==> src/rtl/irq_ctrl.sv <==
// irq_ctrl: masked, prioritised interrupt controller with CPU ack/EOI handshake
module irq_ctrl #(
  parameter int N_SRC = 6
) (
  input  logic             clk,
  input  logic             rst_n,
  input  logic [N_SRC-1:0] src_irq,
  output logic             cpu_irq,
  output logic [2:0]       irq_id,
  input  logic             cpu_ack,
  output logic [31:0]      dev_out,
  input  logic [31:0]      dev_in,
  input  logic [7:0]       dev_addr,
  input  logic             we
);
  typedef enum logic [1:0] {IDLE = 2'd0, ASSERT = 2'd1, SERVICE = 2'd2} state_t;
  state_t state, state_n;
  logic en, irq_n, ack_fire, eoi;
  logic [2:0] win, id_n;
  logic [7:0] elig8;
  logic [N_SRC-1:0] mask, edge_r, epend, src_q, pend, eligible, rise, chg, clr, ack_clr;
  logic wr_ctrl, wr_mask, wr_edge, wr_pend;
  logic unused;
  assign wr_ctrl = we && dev_addr == 8'h00;
  assign wr_mask = we && dev_addr == 8'h04;
  assign wr_edge = we && dev_addr == 8'h08;
  assign wr_pend = we && dev_addr == 8'h0C;
  assign eoi = we && dev_addr == 8'h10 && state == SERVICE;
  assign ack_fire = cpu_ack && state == ASSERT;
  assign pend = (edge_r & epend) | (~edge_r & src_irq);
  assign eligible = pend & mask & {N_SRC{en}};
  assign elig8 = 8'(eligible);
  assign rise = src_irq & ~src_q;
  assign chg = wr_edge ? (edge_r ^ dev_in[N_SRC-1:0]) : '0;
  assign clr = (wr_pend ? dev_in[N_SRC-1:0] : '0) | ack_clr;
  assign unused = ^dev_in[31:N_SRC];
  // lowest eligible index wins; one-hot clear of the acknowledged source
  always_comb begin
    win = 3'd0;
    ack_clr = '0;
    for (int i = N_SRC - 1; i >= 0; i--) begin
      if (eligible[i]) win = 3'(i);
      ack_clr[i] = ack_fire && irq_id == 3'(i);
    end
  end
  // register read mux
  always_comb begin
    dev_out = dev_addr == 8'h00 ? {31'b0, en} :
              dev_addr == 8'h04 ? 32'(mask) :
              dev_addr == 8'h08 ? 32'(edge_r) :
              dev_addr == 8'h0C ? 32'(pend) :
              dev_addr == 8'h10 ? {27'b0, state, irq_id} : 32'b0;
  end
  // handshake FSM next-state; decisions use pre-write register values
  always_comb begin
    state_n = state;
    irq_n = 1'b0;
    id_n = irq_id;
    case (state)
      IDLE: if (|eligible) begin
        state_n = ASSERT;
        id_n = win;
        irq_n = 1'b1;
      end
      ASSERT: if (cpu_ack) state_n = SERVICE;
        else if (!elig8[irq_id]) state_n = IDLE;
        else irq_n = 1'b1;
      SERVICE: if (eoi) state_n = IDLE;
      default: state_n = IDLE;
    endcase
  end
  // FSM and output registers
  always_ff @(posedge clk or negedge rst_n) begin
    if (!rst_n) begin
      state <= IDLE;
      cpu_irq <= 1'b0;
      irq_id <= 3'd0;
    end else begin
      state <= state_n;
      cpu_irq <= irq_n;
      irq_id <= id_n;
    end
  end
  // config registers and edge latches; a new rise beats a same-cycle clear
  always_ff @(posedge clk or negedge rst_n) begin
    if (!rst_n) begin
      en <= 1'b0;
      mask <= '0;
      edge_r <= '0;
      epend <= '0;
      src_q <= '0;
    end else begin
      if (wr_ctrl) en <= dev_in[0];
      if (wr_mask) mask <= dev_in[N_SRC-1:0];
      if (wr_edge) edge_r <= dev_in[N_SRC-1:0];
      epend <= ((epend & ~clr) | rise) & edge_r & ~chg;
      src_q <= src_irq;
    end
  end
endmodule

==> config.mk <==
export PLATFORM = ihp-sg13g2
export DESIGN_NAME = irq_ctrl
export DESIGN_NICKNAME = d
export VERILOG_FILES = /design/src/rtl/irq_ctrl.sv
export SDC_FILE = /design/constraint.sdc
export NUM_CORES = 1
export LEC_CHECK = 0
export BUFFER_PORTS_ARGS = -buffer_cell sg13g2_buf_2
export CORE_ASPECT_RATIO = 0.7
export CORE_MARGIN = 25
export CORE_UTILIZATION = 30
export DETAILED_ROUTE_END_ITERATION = 12
export MAX_ROUTING_LAYER = Metal4
export SYNTH_ARGS = -nofsm -noshare
export SYNTH_HDL_FRONTEND = slang
export SYNTH_SLANG_ARGS = --single-unit
==> constraint.sdc <==
create_clock -name clk -period 1.9 [get_ports clk]
set_clock_uncertainty 0.15 [all_clocks]
set_input_delay 0.19 -clock clk [delete_from_list [all_inputs] [get_ports clk]]
set_output_delay 0.19 -clock clk [all_outputs]
set_load 0.03 [all_outputs]
# ---- Word-level counts from Yosys, hierarchy flattened
# Index checks and enable logic that the tools add are counted.
dict set report totals {
  inputBits 50
  ff_bits 31
  elab_cells 82
}
dict set report op_classes {
  n_eq_ne 14
  bitwise_logic 16
  mux 24
  reduce_logical 19
  n_lt_le_gt_ge 1
}
# operator n
set op_table {}
lappend op_table {{bitwise AND 6 bit} 8}
lappend op_table {{two-way mux 6 bit} 6}
lappend op_table {{NOT 6 bit} 4}
lappend op_table {{two-way mux 3 bit} 6}
lappend op_table {{OR 6 bit} 3}
lappend op_table {{== test 8 x 4 -> 1 bit, second input constant} 2}
lappend op_table {{logical AND 1 bit} 13}
lappend op_table {{== test 8 x 3 -> 1 bit, second input constant} 1}
lappend op_table {{== test 8 x 5 -> 1 bit, second input constant} 1}
lappend op_table {{logical NOT 8 bit} 1}
lappend op_table {{two-way mux 2 bit} 4}
lappend op_table {{== test 3 x 2 -> 1 bit, second input constant} 2}
lappend op_table {{== test 3 bit, second input constant} 2}
lappend op_table {{case mux 2 bit (3 select lines)} 1}
lappend op_table {{OR reduction 6 bit} 1}
lappend op_table {{bitwise XOR 6 bit} 1}
lappend op_table {{two-way mux 5 bit} 1}
lappend op_table {{< comparator 3 x 4 -> 1 bit, second input constant} 1}
lappend op_table {{two-way mux 1 bit} 4}
lappend op_table {{inequality test 2 bit, second input constant} 2}
lappend op_table {{binary-select mux 1 bit (select 3 bit)} 1}
lappend op_table {{== test 3 x 1 -> 1 bit, second input constant} 1}
lappend op_table {{logical NOT 3 bit} 1}
lappend op_table {{inequality test 3 bit, second input constant} 1}
lappend op_table {{other kinds (6)} 6}

# ---- Longest topological paths before layout
# Gate-level depths: netlist of the first run.
dict set report depth {
  depth_word 11
  mapped_depth 6
  ltp_nobuf 5
}

# ---- Worst setup path before layout of the first run
# OpenSTA, ideal clock, no wires.
dict set report synth_timing {
  path_kind {input -> output}
  start {input dev_addr[6]}
  end {output dev_out[1]}
  path_slack_ns 0.673
  cell_stages 5
  required_time_ns 1.560
  arrival_time_ns 0.887
  path_buffers 0
  cell_sequence {nor4_2 > nor2b_2 > and3_2 > a22oi_1 > o21ai_1}
}
dict set report synth_between {
  elab_chain_cells 6
}
# element line
set synth_rtl {}
lappend synth_rtl {{start, declared} 13} ;# input logic [7:0] dev_addr,
lappend synth_rtl {{== test 8 x 5 -> 1 bit} 52} ;# dev_addr == 8'h10 ? {27'b0, state, irq_id} : 32'b0;
lappend synth_rtl {{two-way mux 5 bit} 52}
lappend synth_rtl {{two-way mux 6 bit} 51} ;# dev_addr == 8'h0C ? 32'(pend) :
lappend synth_rtl {{two-way mux 6 bit} 50} ;# dev_addr == 8'h08 ? 32'(edge_r) :
lappend synth_rtl {{two-way mux 6 bit} 49} ;# dev_addr == 8'h04 ? 32'(mask) :
lappend synth_rtl {{two-way mux 6 bit *} 48} ;# dev_out = dev_addr == 8'h00 ? {31'b0, en} :
lappend synth_rtl {{end, declared} 11} ;# output logic [31:0] dev_out,
# Mark *: on every way between the ends. The rest lies on a longest branch, timed or not.

# ---- Final worst setup path of the first run
dict set report layout_timing {
  start {input src_irq[0]}
  end {output dev_out[0]}
}
dict set report layout_between {
  elab_chain_cells 6
}
# element line
set layout_rtl {}
lappend layout_rtl {{start, declared} 7} ;# input logic [N_SRC-1:0] src_irq,
lappend layout_rtl {{bitwise AND 6 bit} 30} ;# assign pend = (edge_r & epend) | (~edge_r & src_irq);
lappend layout_rtl {{OR 6 bit} 30}
lappend layout_rtl {{two-way mux 6 bit} 51}
lappend layout_rtl {{two-way mux 6 bit} 50}
lappend layout_rtl {{two-way mux 6 bit} 49}
lappend layout_rtl {{two-way mux 6 bit} 48}
# No other way between the ends.

==> results of run 1 <==
-- area by class of cell --
| type | count | area (sq um) | share of cell area [%] |
|---|---|---|---|
| repair buffers | 47 | 457 | 11.9 |
| multi-input cells | 135 | 1510 | 39.3 |
| inverters | 6 | 32.7 | 0.849 |
| clock buffers | 9 | 131 | 3.40 |
| tie cells | 26 | 189 | 4.91 |
| clock inverters | 1 | 5.44 | 0.142 |
| flip-flops and latches | 31 | 1520 | 39.5 |
-- power by group through the flow --
stage	Clock, W	Sequential (W)	Combinational (W)
5_1_grt	0.000363	0.000919	0.000134
2_1_floorplan	0	0.000923	0.0000795
3_3_place_gp	0	0.000926	0.000110
4_1_cts	0.000334	0.000917	0.000119
3_5_place_dp	0	0.000926	0.000111
6_report	0.000324	0.000918	0.000122
-- worst register-to-register path, delay by kind of cell, from the launching register on --
family / cells / stage delay (ns)
simple gates: 2 / 0.31
flops: 1 / 0.23
mux: 2 / 0.35
compound gates: 1 / 0.14
-- stage by stage --
| stage | total power [W] | cell area [sq um] | worst slack (ns) | hold slack (ns) |
|---|---|---|---|---|
| 2_1_floorplan | 0.00100 | 3490 | 0.673 | 0.0722 |
| 3_3_place_gp | 0.00104 | 3610 | 0.421 | 0.146 |
| 3_5_place_dp | 0.00104 | 3610 | 0.422 | 0.149 |
| 4_1_cts | 0.00137 | 3840 | 0.427 | 0.0149 |
| 5_1_grt | 0.00142 | 3840 | 0.309 | 0.0125 |
| 6_report | 0.00136 | 3840 | 0.431 | 0.0284 |
-- per-layer routing --
layer	global-route usage [%]	vias to the layer above	part of all wire (%)
Metal5	-	-	0
Metal4	0	0	2.3
Metal3	7.30	44	46
Metal2	9.84	651	51
Metal1	-	807	-
-- logic make-up (layout without fill, tap and decap cells) --
logic type | Yosys count | in the layout
multiplexers | 21 | 21
flip-flops | 31 | 31
other | 1 | 26
AND/OR/NAND/NOR | 56 | 56
buffers and inverters | 35 | 63
AO/OA/AOI/OAI | 58 | 58
-- path summary, 6_finish.rpt --
kind                            start         end  slack [ns]  depth (start not counted)
max                        src_irq[0]  dev_out[0]        0.43                          8
min                         dev_in[3]     mask[3]        0.03                          2
max reg2reg                 edge_r[0]   irq_id[0]        0.60                          5
min reg2reg                 edge_r[1]    epend[1]        0.16                          2
max in group asynchronous       rst_n   edge_r[0]        1.26                          2
min in group asynchronous       rst_n   irq_id[2]        0.06                          1
-- flip-flops by register name, summed over array words and instances (netlist names) --
register and count:
src_q 6, mask 6, edge_r 6, cpu_irq 1
state 2, epend 6, en 1, irq_id 3
-- Yosys cell counts, drive strengths merged --
cell type and n:
dfrbpq 31, buf 29, o21ai 27, mux2 21
a21oi 11, a22oi 11, nand2b 9, a21o 8
nand2 8, nand3 8, inv 6, nor2b 6
and2 5, nand4 5, nor2 4, nor3 3
and3 2, and4 2, or2 2, a221oi 1
nand3b 1, nor4 1, tielo 1
==> reports/qor.log, run 1 <==
qor: global_route.grt_first_pass_wirelength 11,200 microns
qor: routing.drtPass1Iterations 4
qor: final_layout.n_fill_cell 679
qor: synthesis.synth.lib_cells_used.distinct 31
qor: setup_path.critPathMaxFanout 4
qor: floorplan.core-area 10,400 sq um
qor: synthesis.synthSimpleGateAreaFrac 16.5%
qor: routing.drt-metal2-wl 3800 microns
qor: setup_path.path_class in2out
qor: cts.cts_tree done
qor: floorplan.initial_core_util 31.9%
qor: pwr.power.share.sequential 67.3%
qor: floorplan.die-height 138 microns
qor: pwr.p_clk_share 23.8%
qor: floorplan.design.portCount 86
qor: pwr.swShare 17.6%
qor: cts.cts.repair_timing.setup_buffer_count 0
qor: final_layout.finish.net_count 306
qor: synthesis.yosys.area.top_type_share 45.9%
qor: pwr.max-vdd-ir-drop 0.00354 V
qor: global_route.first_global_vias 1,652
qor: final_layout.finish.utilization 37.0%
qor: routing.wl_metal3 3420 microns
qor: synthesis.synth.cell_area 3310 sq um
qor: final_layout.insertedDiodeCount 0
qor: setup_path.arrival 1.13 ns
qor: floorplan.n_tap_cell 0
qor: pwr.leakage 423 nW
qor: global_route.grt_antenna_before_repair 0
qor: synthesis.synthCells 202
qor: synthesis.yosys_warnings 1
qor: cts.cts.hold.buffers_added 6
qor: job.drv_cap 0
qor: timing.max_transition_margin 87.1%
qor: outcome.result_of_the_run finished clean
qor: setup_path.critical-path-slowest-cell dlygate4sd3_1
qor: placement.placed_cells_incl_taps 239
qor: cts.cts_htree_levels 3
qor: setup_path.critical_path.cell_chain dlygate4sd3_1 -> buf_2 -> a21oi_1 -> a21oi_1 -> a22oi_1 -> nor2b_1 -> a21o_1 -> buf_2
qor: routing.drc 0
qor: timing.hold_violations 0
qor: routing.antenna_violating_nets_remaining 0
qor: synthesis.synth_compound_gate_area_share 17.7%
qor: cts.insertion_delay 0.22 ns
qor: pwr.power_spent_charging_and_discharging_nets 0.000240 W
qor: floorplan.floorplan.die.width 175 microns
qor: setup_path.critical_path_required 1.56 ns
qor: final_layout.final_cell_mix 34 x buf_2, 31 x dfrbpq_1, 27 x o21ai_1
qor: timing.final-max-slew-violation-count 0
qor: setup_path.worstPathBufferInverterCount 3
qor: routing.detailedRoute.firstIterationViolations 72
qor: setup_path.critPathTopFamily buffers and inverters
qor: final_layout.layout.cells.most_common buf_2
qor: routing.routedWlPerCell 29.0 microns
qor: routing.via_count 1,502
qor: placement.place_hpwl 6050 microns
qor: timing.pins_over_their_fanout_limit 0
qor: synthesis.syn_avg_cell_area 16.4 sq um
qor: synthesis.yosysSeqAreaShare 45.9%
qor: placement.portBuffers 33
qor: final_layout.finish.cell_count_without_fillers 255
qor: pwr.p_int 0.00112 W
qor: cts.cts_root_buffer buf_4
qor: final_layout.area.growth.synth_to_final 16.3%
qor: synthesis.synth-seq-cells 31
qor: synthesis.post_synth_main_area_contributors dfrbpq_1 46%, mux2_1 12%, o21ai_1 7.4%
qor: setup_path.critPathMaxStageDelay 0.36 ns
qor: floorplan.die-area 24,200 sq um
qor: synthesis.largest_family_of_logic_cells_by_synthesized_area compound AO/OA/AOI/OAI gates
qor: timing.achievable-frequency 681 MHz
qor: timing.setup_viol_count_final 0
qor: global_route.global_route.usage.total 5.85%
qor: routing.finalWirelength 7390 microns
qor: synthesis.yosys.area.top_type dfrbpq_1
qor: cts.cts_sinks 31
qor: timing.tns 0 ns
qor: cts.cts_repair_resize_count 0
qor: pwr.p_per_area 355 nW/um^2
qor: min_path.worst_hold_path_type in2reg
qor: timing.post-route-min-period 1.47 ns
qor: timing.timing_worst_slew_pin_value 0.324 ns
qor: floorplan.rows 22
qor: cts.tritoncts.num_buffers 9
qor: setup_path.timing.critical_path.from_type input pin
qor: setup_path.endpoint_kind output pin
qor: synthesis.synthMuxAreaShare 11.5%
qor: final_layout.post_route_cells_drive_above_1_share 19.6%
qor: timing.grt_setup_unrepaired no
qor: cts.cts.path.max_buffers 2
qor: placement.global_placer_s_final_weighted_congestion 0.601
qor: pwr.p_comb_share 8.9%
qor: cts.clk_pin_slew 0.04 ns
qor: timing.final.period_utilization 77.3%
qor: synthesis.synth_xor_area_share 0%
qor: routing.wl_metal4 168 microns
qor: routing.detailed_route_vias_per_instance 5.89
qor: global_route.grt.overflow.total 0
qor: global_route.grt_max_degree 9
(Power assumes the default switching activity.)
==> run 2, diff against run 1 <==
--- a/config.mk
+++ b/config.mk
@@ -5,6 +5,7 @@
 export SDC_FILE = /design/constraint.sdc
 export NUM_CORES = 1
 export LEC_CHECK = 0
+export ABC_AREA = 1
 export BUFFER_PORTS_ARGS = -buffer_cell sg13g2_buf_2
 export CORE_ASPECT_RATIO = 0.7
 export CORE_MARGIN = 25
==> constraint.sdc (replaced) <==
create_clock -name clk -period 1.5 [get_ports clk]
set_clock_uncertainty 0.15 [all_clocks]
set_input_delay 0.15 -clock clk [delete_from_list [all_inputs] [get_ports clk]]
set_output_delay 0.15 -clock clk [all_outputs]
set_load 0.03 [all_outputs]
==> run 2 against run 1 <==
Design area rose by 5.9%. Hold slack got worse by 0.0046 ns. First-iteration DRC count rose by 5.6%. Area after synthesis rose by 1.1%. Routed wire length rose by 7.1%. Register-to-register slack got worse by 0.30 ns. Synthesized cell count rose by 30%.
==> reports/qor.log, run 2 <==
qor: setup_path.critical-path-slowest-cell dlygate4sd3_1
qor: routing.wl_metal3 4060 microns
qor: timing.grt_setup_unrepaired no
qor: synthesis.largest_family_of_logic_cells_by_synthesized_area simple AND/OR/NAND/NOR gates
qor: timing.hold_violations 0
qor: placement.portBuffers 33
qor: routing.drtPass1Iterations 4
qor: setup_path.critical_path_required 1.20 ns
qor: routing.finalWirelength 7910 microns
qor: pwr.p_per_area 430 nW/um^2
qor: job.drv_cap 0
qor: timing.timing_worst_slew_pin_value 0.265 ns
qor: routing.detailed_route_vias_per_instance 5.13
qor: setup_path.timing.critical_path.from_type input pin
qor: final_layout.design_area 4070 sq um
qor: synthesis.synth-main-ff-cell dfrbpq_1
qor: placement.detailed_place.area 3720 sq um
qor: global_route.first_global_vias 1,835
qor: final_layout.final_cell_mix 76 x nand2_1, 33 x inv_1, 33 x buf_2
qor: timing.achievable-frequency 726 MHz
qor: routing.routedWlPerCell 24.0 microns
qor: setup_path.critPathMaxStageDelay 0.36 ns
qor: synthesis.synthCells 262
qor: synthesis.yosys_warnings 1
qor: floorplan.die-area 24,400 sq um
qor: floorplan.rows 22
qor: setup_path.critical-path-top-cell-by-count nand2_1
qor: routing.antenna_violating_nets_remaining 0
qor: floorplan.n_tap_cell 0
qor: synthesis.syn_avg_cell_area 12.8 sq um
qor: cts.cts.path.max_buffers 2
qor: synthesis.synth_xor_area_share 0%
qor: routing.drt-metal2-wl 3750 microns
qor: setup_path.arrival 1.08 ns
qor: global_route.grt_max_degree 9
qor: synthesis.synthSimpleGateAreaFrac 29.9%
qor: final_layout.insertedDiodeCount 0
qor: synthesis.yosys.area.top_type dfrbpq_1
qor: timing.setup_viol_count_final 0
qor: timing.pins_over_their_fanout_limit 0
qor: cts.cts_root_buffer buf_4
qor: synthesis.synth.cell_area 3340 sq um
qor: floorplan.design.portCount 86
qor: setup_path.critical_path.cell_chain dlygate4sd3_1 -> buf_2 -> nand2_1 -> nand2_1 -> nand2_1 -> nand3_1 -> buf_2
qor: timing.post-route-min-period 1.38 ns
qor: synthesis.synth-seq-cells 31
qor: cts.cts_repair_resize_count 0
qor: routing.drc 0
qor: setup_path.worstReg2RegStart en
qor: cts.cts_tree done
qor: setup_path.critPathMaxFanout 3
qor: cts.insertion_delay 0.22 ns
qor: global_route.grt_first_pass_wirelength 11,800 microns
qor: pwr.leakage 411 nW
qor: cts.cts_sinks 31
qor: synthesis.synth_top_cells_by_count 76 x nand2_1, 32 x inv_1, 31 x dfrbpq_1
qor: setup_path.crit_start src_irq[4]
qor: final_layout.layout.cells.most_common nand2_1
qor: routing.wl_metal4 98 microns
qor: global_route.grt_antenna_before_repair 0
qor: timing.final.hold.worst_slack 0.0238 ns
qor: cts.tritoncts.num_buffers 9
qor: timing.tns 0 ns
qor: global_route.global_route.usage.total 6.16%
qor: placement.global_placer_s_final_weighted_congestion 0.652
qor: placement.place_hpwl 6510 microns
qor: synthesis.most_frequent_cell_after_synthesis nand2_1
qor: floorplan.initial_core_util 32.1%
qor: synthesis.synth.lib_cells_used.distinct 21
qor: min_path.worst_hold_path_type in2async
qor: timing.final-max-slew-violation-count 0
qor: synthesis.synth_compound_gate_area_share 12.9%
qor: pwr.max-vdd-ir-drop 0.00474 V
qor: synthesis.synthMuxAreaShare 0%
qor: floorplan.die-height 138 microns
qor: setup_path.worstPathBufferInverterCount 3
qor: final_layout.post_route_cells_drive_above_1_share 15.2%
qor: synthesis.yosys.area.top_type_share 45.4%
qor: setup_path.endpoint_kind output pin
qor: timing.max_transition_margin 89.5%
qor: global_route.grt.overflow.total 0
qor: synthesis.post_synth_main_area_contributors dfrbpq_1 45%, nand2_1 17%, a21oi_1 6.0%
qor: routing.detailedRoute.firstIterationViolations 76
qor: setup_path.path_class in2out
qor: floorplan.core-area 10,400 sq um
qor: synthesis.yosysSeqAreaShare 45.4%
qor: outcome.result_of_the_run finished clean
qor: floorplan.floorplan.die.width 176 microns
qor: setup_path.critPathTopFamily buffers and inverters
qor: timing.final.period_utilization 91.9%
qor: routing.via_count 1,694
qor: cts.clk_pin_slew 0.04 ns
qor: final_layout.finish.net_count 381
qor: cts.cts_htree_levels 3
qor: final_layout.area.growth.synth_to_final 21.8%
## run 2: metrics by stage
stage / power (W) / cells / worst slack (ns) / util, %
after floorplan: 0.00127 / 287 / 0.371 / -
after global placement: 0.00131 / 307 / 0.162 / 35.7
after detailed placement: 0.00132 / 307 / 0.117 / 35.7
after CTS: 0.00176 / 330 / 0.115 / 39.1
after global routing: 0.00182 / 330 / 0.0294 / 39.1
final: 0.00175 / 330 / 0.122 / 39.1
## run 2: logic make-up after synthesis
| logic type | count (synthesis) |
|---|---|
| other cells | 1 |
| simple gates | 124 |
| buf+inv | 60 |
| flops | 31 |
| compound gates | 46 |
## run 2: final cells by class
| class | instances | area (sq um) |
|---|---|---|
| clock buffers | 9 | 131 |
| clock inverters | 1 | 5.44 |
| fillers | 691 | 6350 |
| inverters | 33 | 181 |
| multi-input cells | 170 | 1430 |
| flip-flops and latches | 31 | 1520 |
| tie cells | 26 | 189 |
| repair buffers | 60 | 613 |
## run 2: report_power, final
group / switching, W / internal, W / total [W]
clock network: 0.000196 / 0.000221 / 0.000418
registers: 0.0000179 / 0.00114 / 0.00116
logic: 0.000110 / 0.0000638 / 0.000174
## run 2: per-layer routing
metal / global-route usage [%] / up-vias / part of all wire [%]
Metal2: 9.05 / 724 / 47
Metal1: - / 949 / -
Metal3: 8.72 / 21 / 51
Metal5: - / - / 0
Metal4: 0 / 0 / 1.2
## run 2: final timing paths
check | endpoint | cells past startpoint | slack (ns)
max reg2reg | irq_id[0] | 8 | 0.30
min reg2reg | mask[4] | 2 | 0.15
max | dev_out[4] | 7 | 0.12
max in group asynchronous | mask[5] | 2 | 0.88
min | mask[4] | 1 | 0.02
min in group clk | state[1] | 3 | 0.03
## run 2: worst register-to-register path, stage delays in order, from the launching register on
cell,delay (ns)
dfrbpq_1,0.28
nand2_1,0.10
a21oi_1,0.16
nor2_1,0.09
nand2_1,0.06
nand2_1,0.08
nand2_1,0.07
nand2_1,0.06
nand2_1,0.03
## run 2: what timing repair did
action                                 4_1_cts  5_1_grt
setup buffers                                0        0
hold buffers                                13        0
endpoints found under the hold margin       21        0
==> run 3, diff against run 2 <==
--- a/config.mk
+++ b/config.mk
@@ -12,6 +12,7 @@
 export CORE_UTILIZATION = 30
 export DETAILED_ROUTE_END_ITERATION = 12
 export MAX_ROUTING_LAYER = Metal4
+export RECOVER_POWER = 50
 export SYNTH_ARGS = -nofsm -noshare
 export SYNTH_HDL_FRONTEND = slang
 export SYNTH_SLANG_ARGS = --single-unit
==> run 3 against run 2 <==
Count of clock-buffer cells in the layout stayed put. Register-to-register slack about the same. Power barely moved. Largest power group unchanged. Largest cell class unchanged. Via count increased by 0.35%. Highest routed layer unchanged. Design area shrank 0.31%. Maximum frequency is 0.64% higher. Worst setup slack better by 0.0087 ns. Critical path depth is 3 higher. Hold slack better by 0.0066 ns. Non-clock buffer count unchanged. Combinational power is essentially flat. Critical path type unchanged.
==> reports/qor.log, run 3 (same netlist as run 2, synthesis figures left out) <==
qor: global_route.grt_first_pass_wirelength 11,800 microns
qor: placement.portBuffers 33
qor: global_route.first_global_vias 1,835
qor: timing.max_transition_margin 88.7%
qor: timing.timing_worst_slew_pin_value 0.282 ns
qor: timing.final.period_utilization 91.3%
qor: final_layout.final_cell_mix 76 x nand2_1, 33 x inv_1, 31 x dfrbpq_1
qor: timing.pins_over_their_fanout_limit 0
qor: placement.detailed_place.area 3720 sq um
qor: cts.cts.hold.buffers_added 13
qor: final_layout.insertedDiodeCount 0
qor: floorplan.die-height 138 microns
qor: placement.place_hpwl 6510 microns
qor: routing.drtPass1Iterations 4
qor: floorplan.floorplan.die.width 176 microns
qor: global_route.grt_max_degree 9
qor: floorplan.core-area 10,400 sq um
qor: job.drv_cap 0
qor: final_layout.finish.net_count 381
qor: min_path.worst_hold_path_type in2reg
qor: setup_path.critical_path_required 1.20 ns
qor: setup_path.timing.critical_path.from_type input pin
qor: routing.drc 0
qor: cts.cts_tree done
qor: final_layout.n_fill_cell 692
qor: timing.setup_viol_count_final 0
qor: timing.post-route-min-period 1.37 ns
qor: routing.routedWlPerCell 24.0 microns
qor: global_route.grt_antenna_before_repair 0
qor: global_route.grt.overflow.total 0
qor: routing.via_count 1,700
qor: cts.cts_sinks 31
qor: placement.global_placer_s_final_weighted_congestion 0.652
qor: cts.cts_htree_levels 3
qor: final_layout.post_route_cells_drive_above_1_share 13.0%
qor: cts.cts.path.max_buffers 2
qor: setup_path.arrival 1.07 ns
qor: pwr.max-vdd-ir-drop 0.00474 V
qor: cts.tritoncts.num_buffers 9
qor: cts.cts.repair_timing.setup_buffer_count 0
qor: final_layout.finish.utilization 38.9%
qor: timing.final-max-slew-violation-count 0
qor: floorplan.n_tap_cell 0
qor: cts.insertion_delay 0.23 ns
qor: outcome.result_of_the_run finished clean
qor: cts.cts_root_buffer buf_4
qor: routing.detailed_route_vias_per_instance 5.15
qor: final_layout.area.growth.synth_to_final 21.4%
qor: routing.wl_metal3 4070 microns
qor: timing.tns 0 ns
qor: routing.top_signal_layer_used Metal4
qor: cts.clk_pin_slew 0.04 ns
qor: cts.cts_repair_resize_count 0
qor: final_layout.design_area 4060 sq um
qor: routing.wl_metal4 91 microns
qor: setup_path.critPathMaxFanout 4
qor: routing.finalWirelength 7910 microns
qor: floorplan.rows 22
qor: global_route.global_route.usage.total 6.16%
qor: floorplan.initial_core_util 32.1%
qor: setup_path.endpoint_kind output pin
qor: timing.grt_setup_unrepaired no
qor: pwr.p_per_area 431 nW/um^2
qor: routing.detailedRoute.firstIterationViolations 76
qor: floorplan.die-area 24,400 sq um
qor: placement.worst_slack_at_placement 0.117 ns
qor: routing.drt-metal2-wl 3740 microns
qor: setup_path.path_class in2out
qor: timing.achievable-frequency 730 MHz
qor: floorplan.design.portCount 86
qor: pwr.leakage 411 nW
qor: timing.setup_slack 0.130 ns
qor: routing.antenna_violating_nets_remaining 0
qor: final_layout.layout.cells.most_common nand2_1
qor: timing.hold_violations 0
qor: pwr.p_total 0.00175 W
[run 3: changes by cell type in the layout (fill, tap and decap cells not counted)]
cell,change
buf_1,+7
buf_2,-7
[run 3: cell type report]
type	count	area [sq um]	share of cell area (%)
clock inverters	1	5.44	0.134
inverters	33	181	4.47
tie cells	26	189	4.65
multi-input cells	170	1430	35.3
repair buffers	60	601	14.8
flip-flops and latches	31	1520	37.4
clock buffers	9	131	3.22
[run 3: metal layers]
metal	track usage, %	vias to the layer above
Metal4	0	0
Metal5	-	-
Metal1	-	949
Metal3	8.72	17
Metal2	9.05	734
[run 3: metrics by stage]
| step | hold WS, ns | std cells |
|---|---|---|
| after global placement | 0.107 | 307 |
| after detailed placement | 0.107 | 307 |
| final | 0.0304 | 330 |
| after global routing | 0.0161 | 330 |
| after floorplan | 0.0322 | 287 |
| after CTS | 0.0157 | 330 |
[run 3: where the power goes]
part	internal, W	switching [W]
registers	0.00114	0.0000179
logic	0.0000618	0.000109
clock network	0.000221	0.000199
[run 3: final timing paths]
path | from | to | slack (ns) | cells past startpoint
worst min register to register | mask[4] | mask[4] | 0.16 | 2
worst max register to register | en | irq_id[0] | 0.30 | 8
min in group asynchronous | rst_n | mask[4] | 0.12 | 1
worst min-delay path | cpu_ack | state[1] | 0.03 | 3
worst max-delay path | dev_addr[6] | dev_out[1] | 0.13 | 10
max in group asynchronous | rst_n | mask[5] | 0.78 | 2
[run 3: worst max-delay path, cell delays in order]
cell,delay [ns]
buf_2,0.06
nor2_2,0.06
nand2_2,0.06
nor2_2,0.07
nand2_2,0.08
nor2_2,0.11
buf_1,0.16
a22oi_1,0.10
nand3_1,0.08
buf_2,0.13
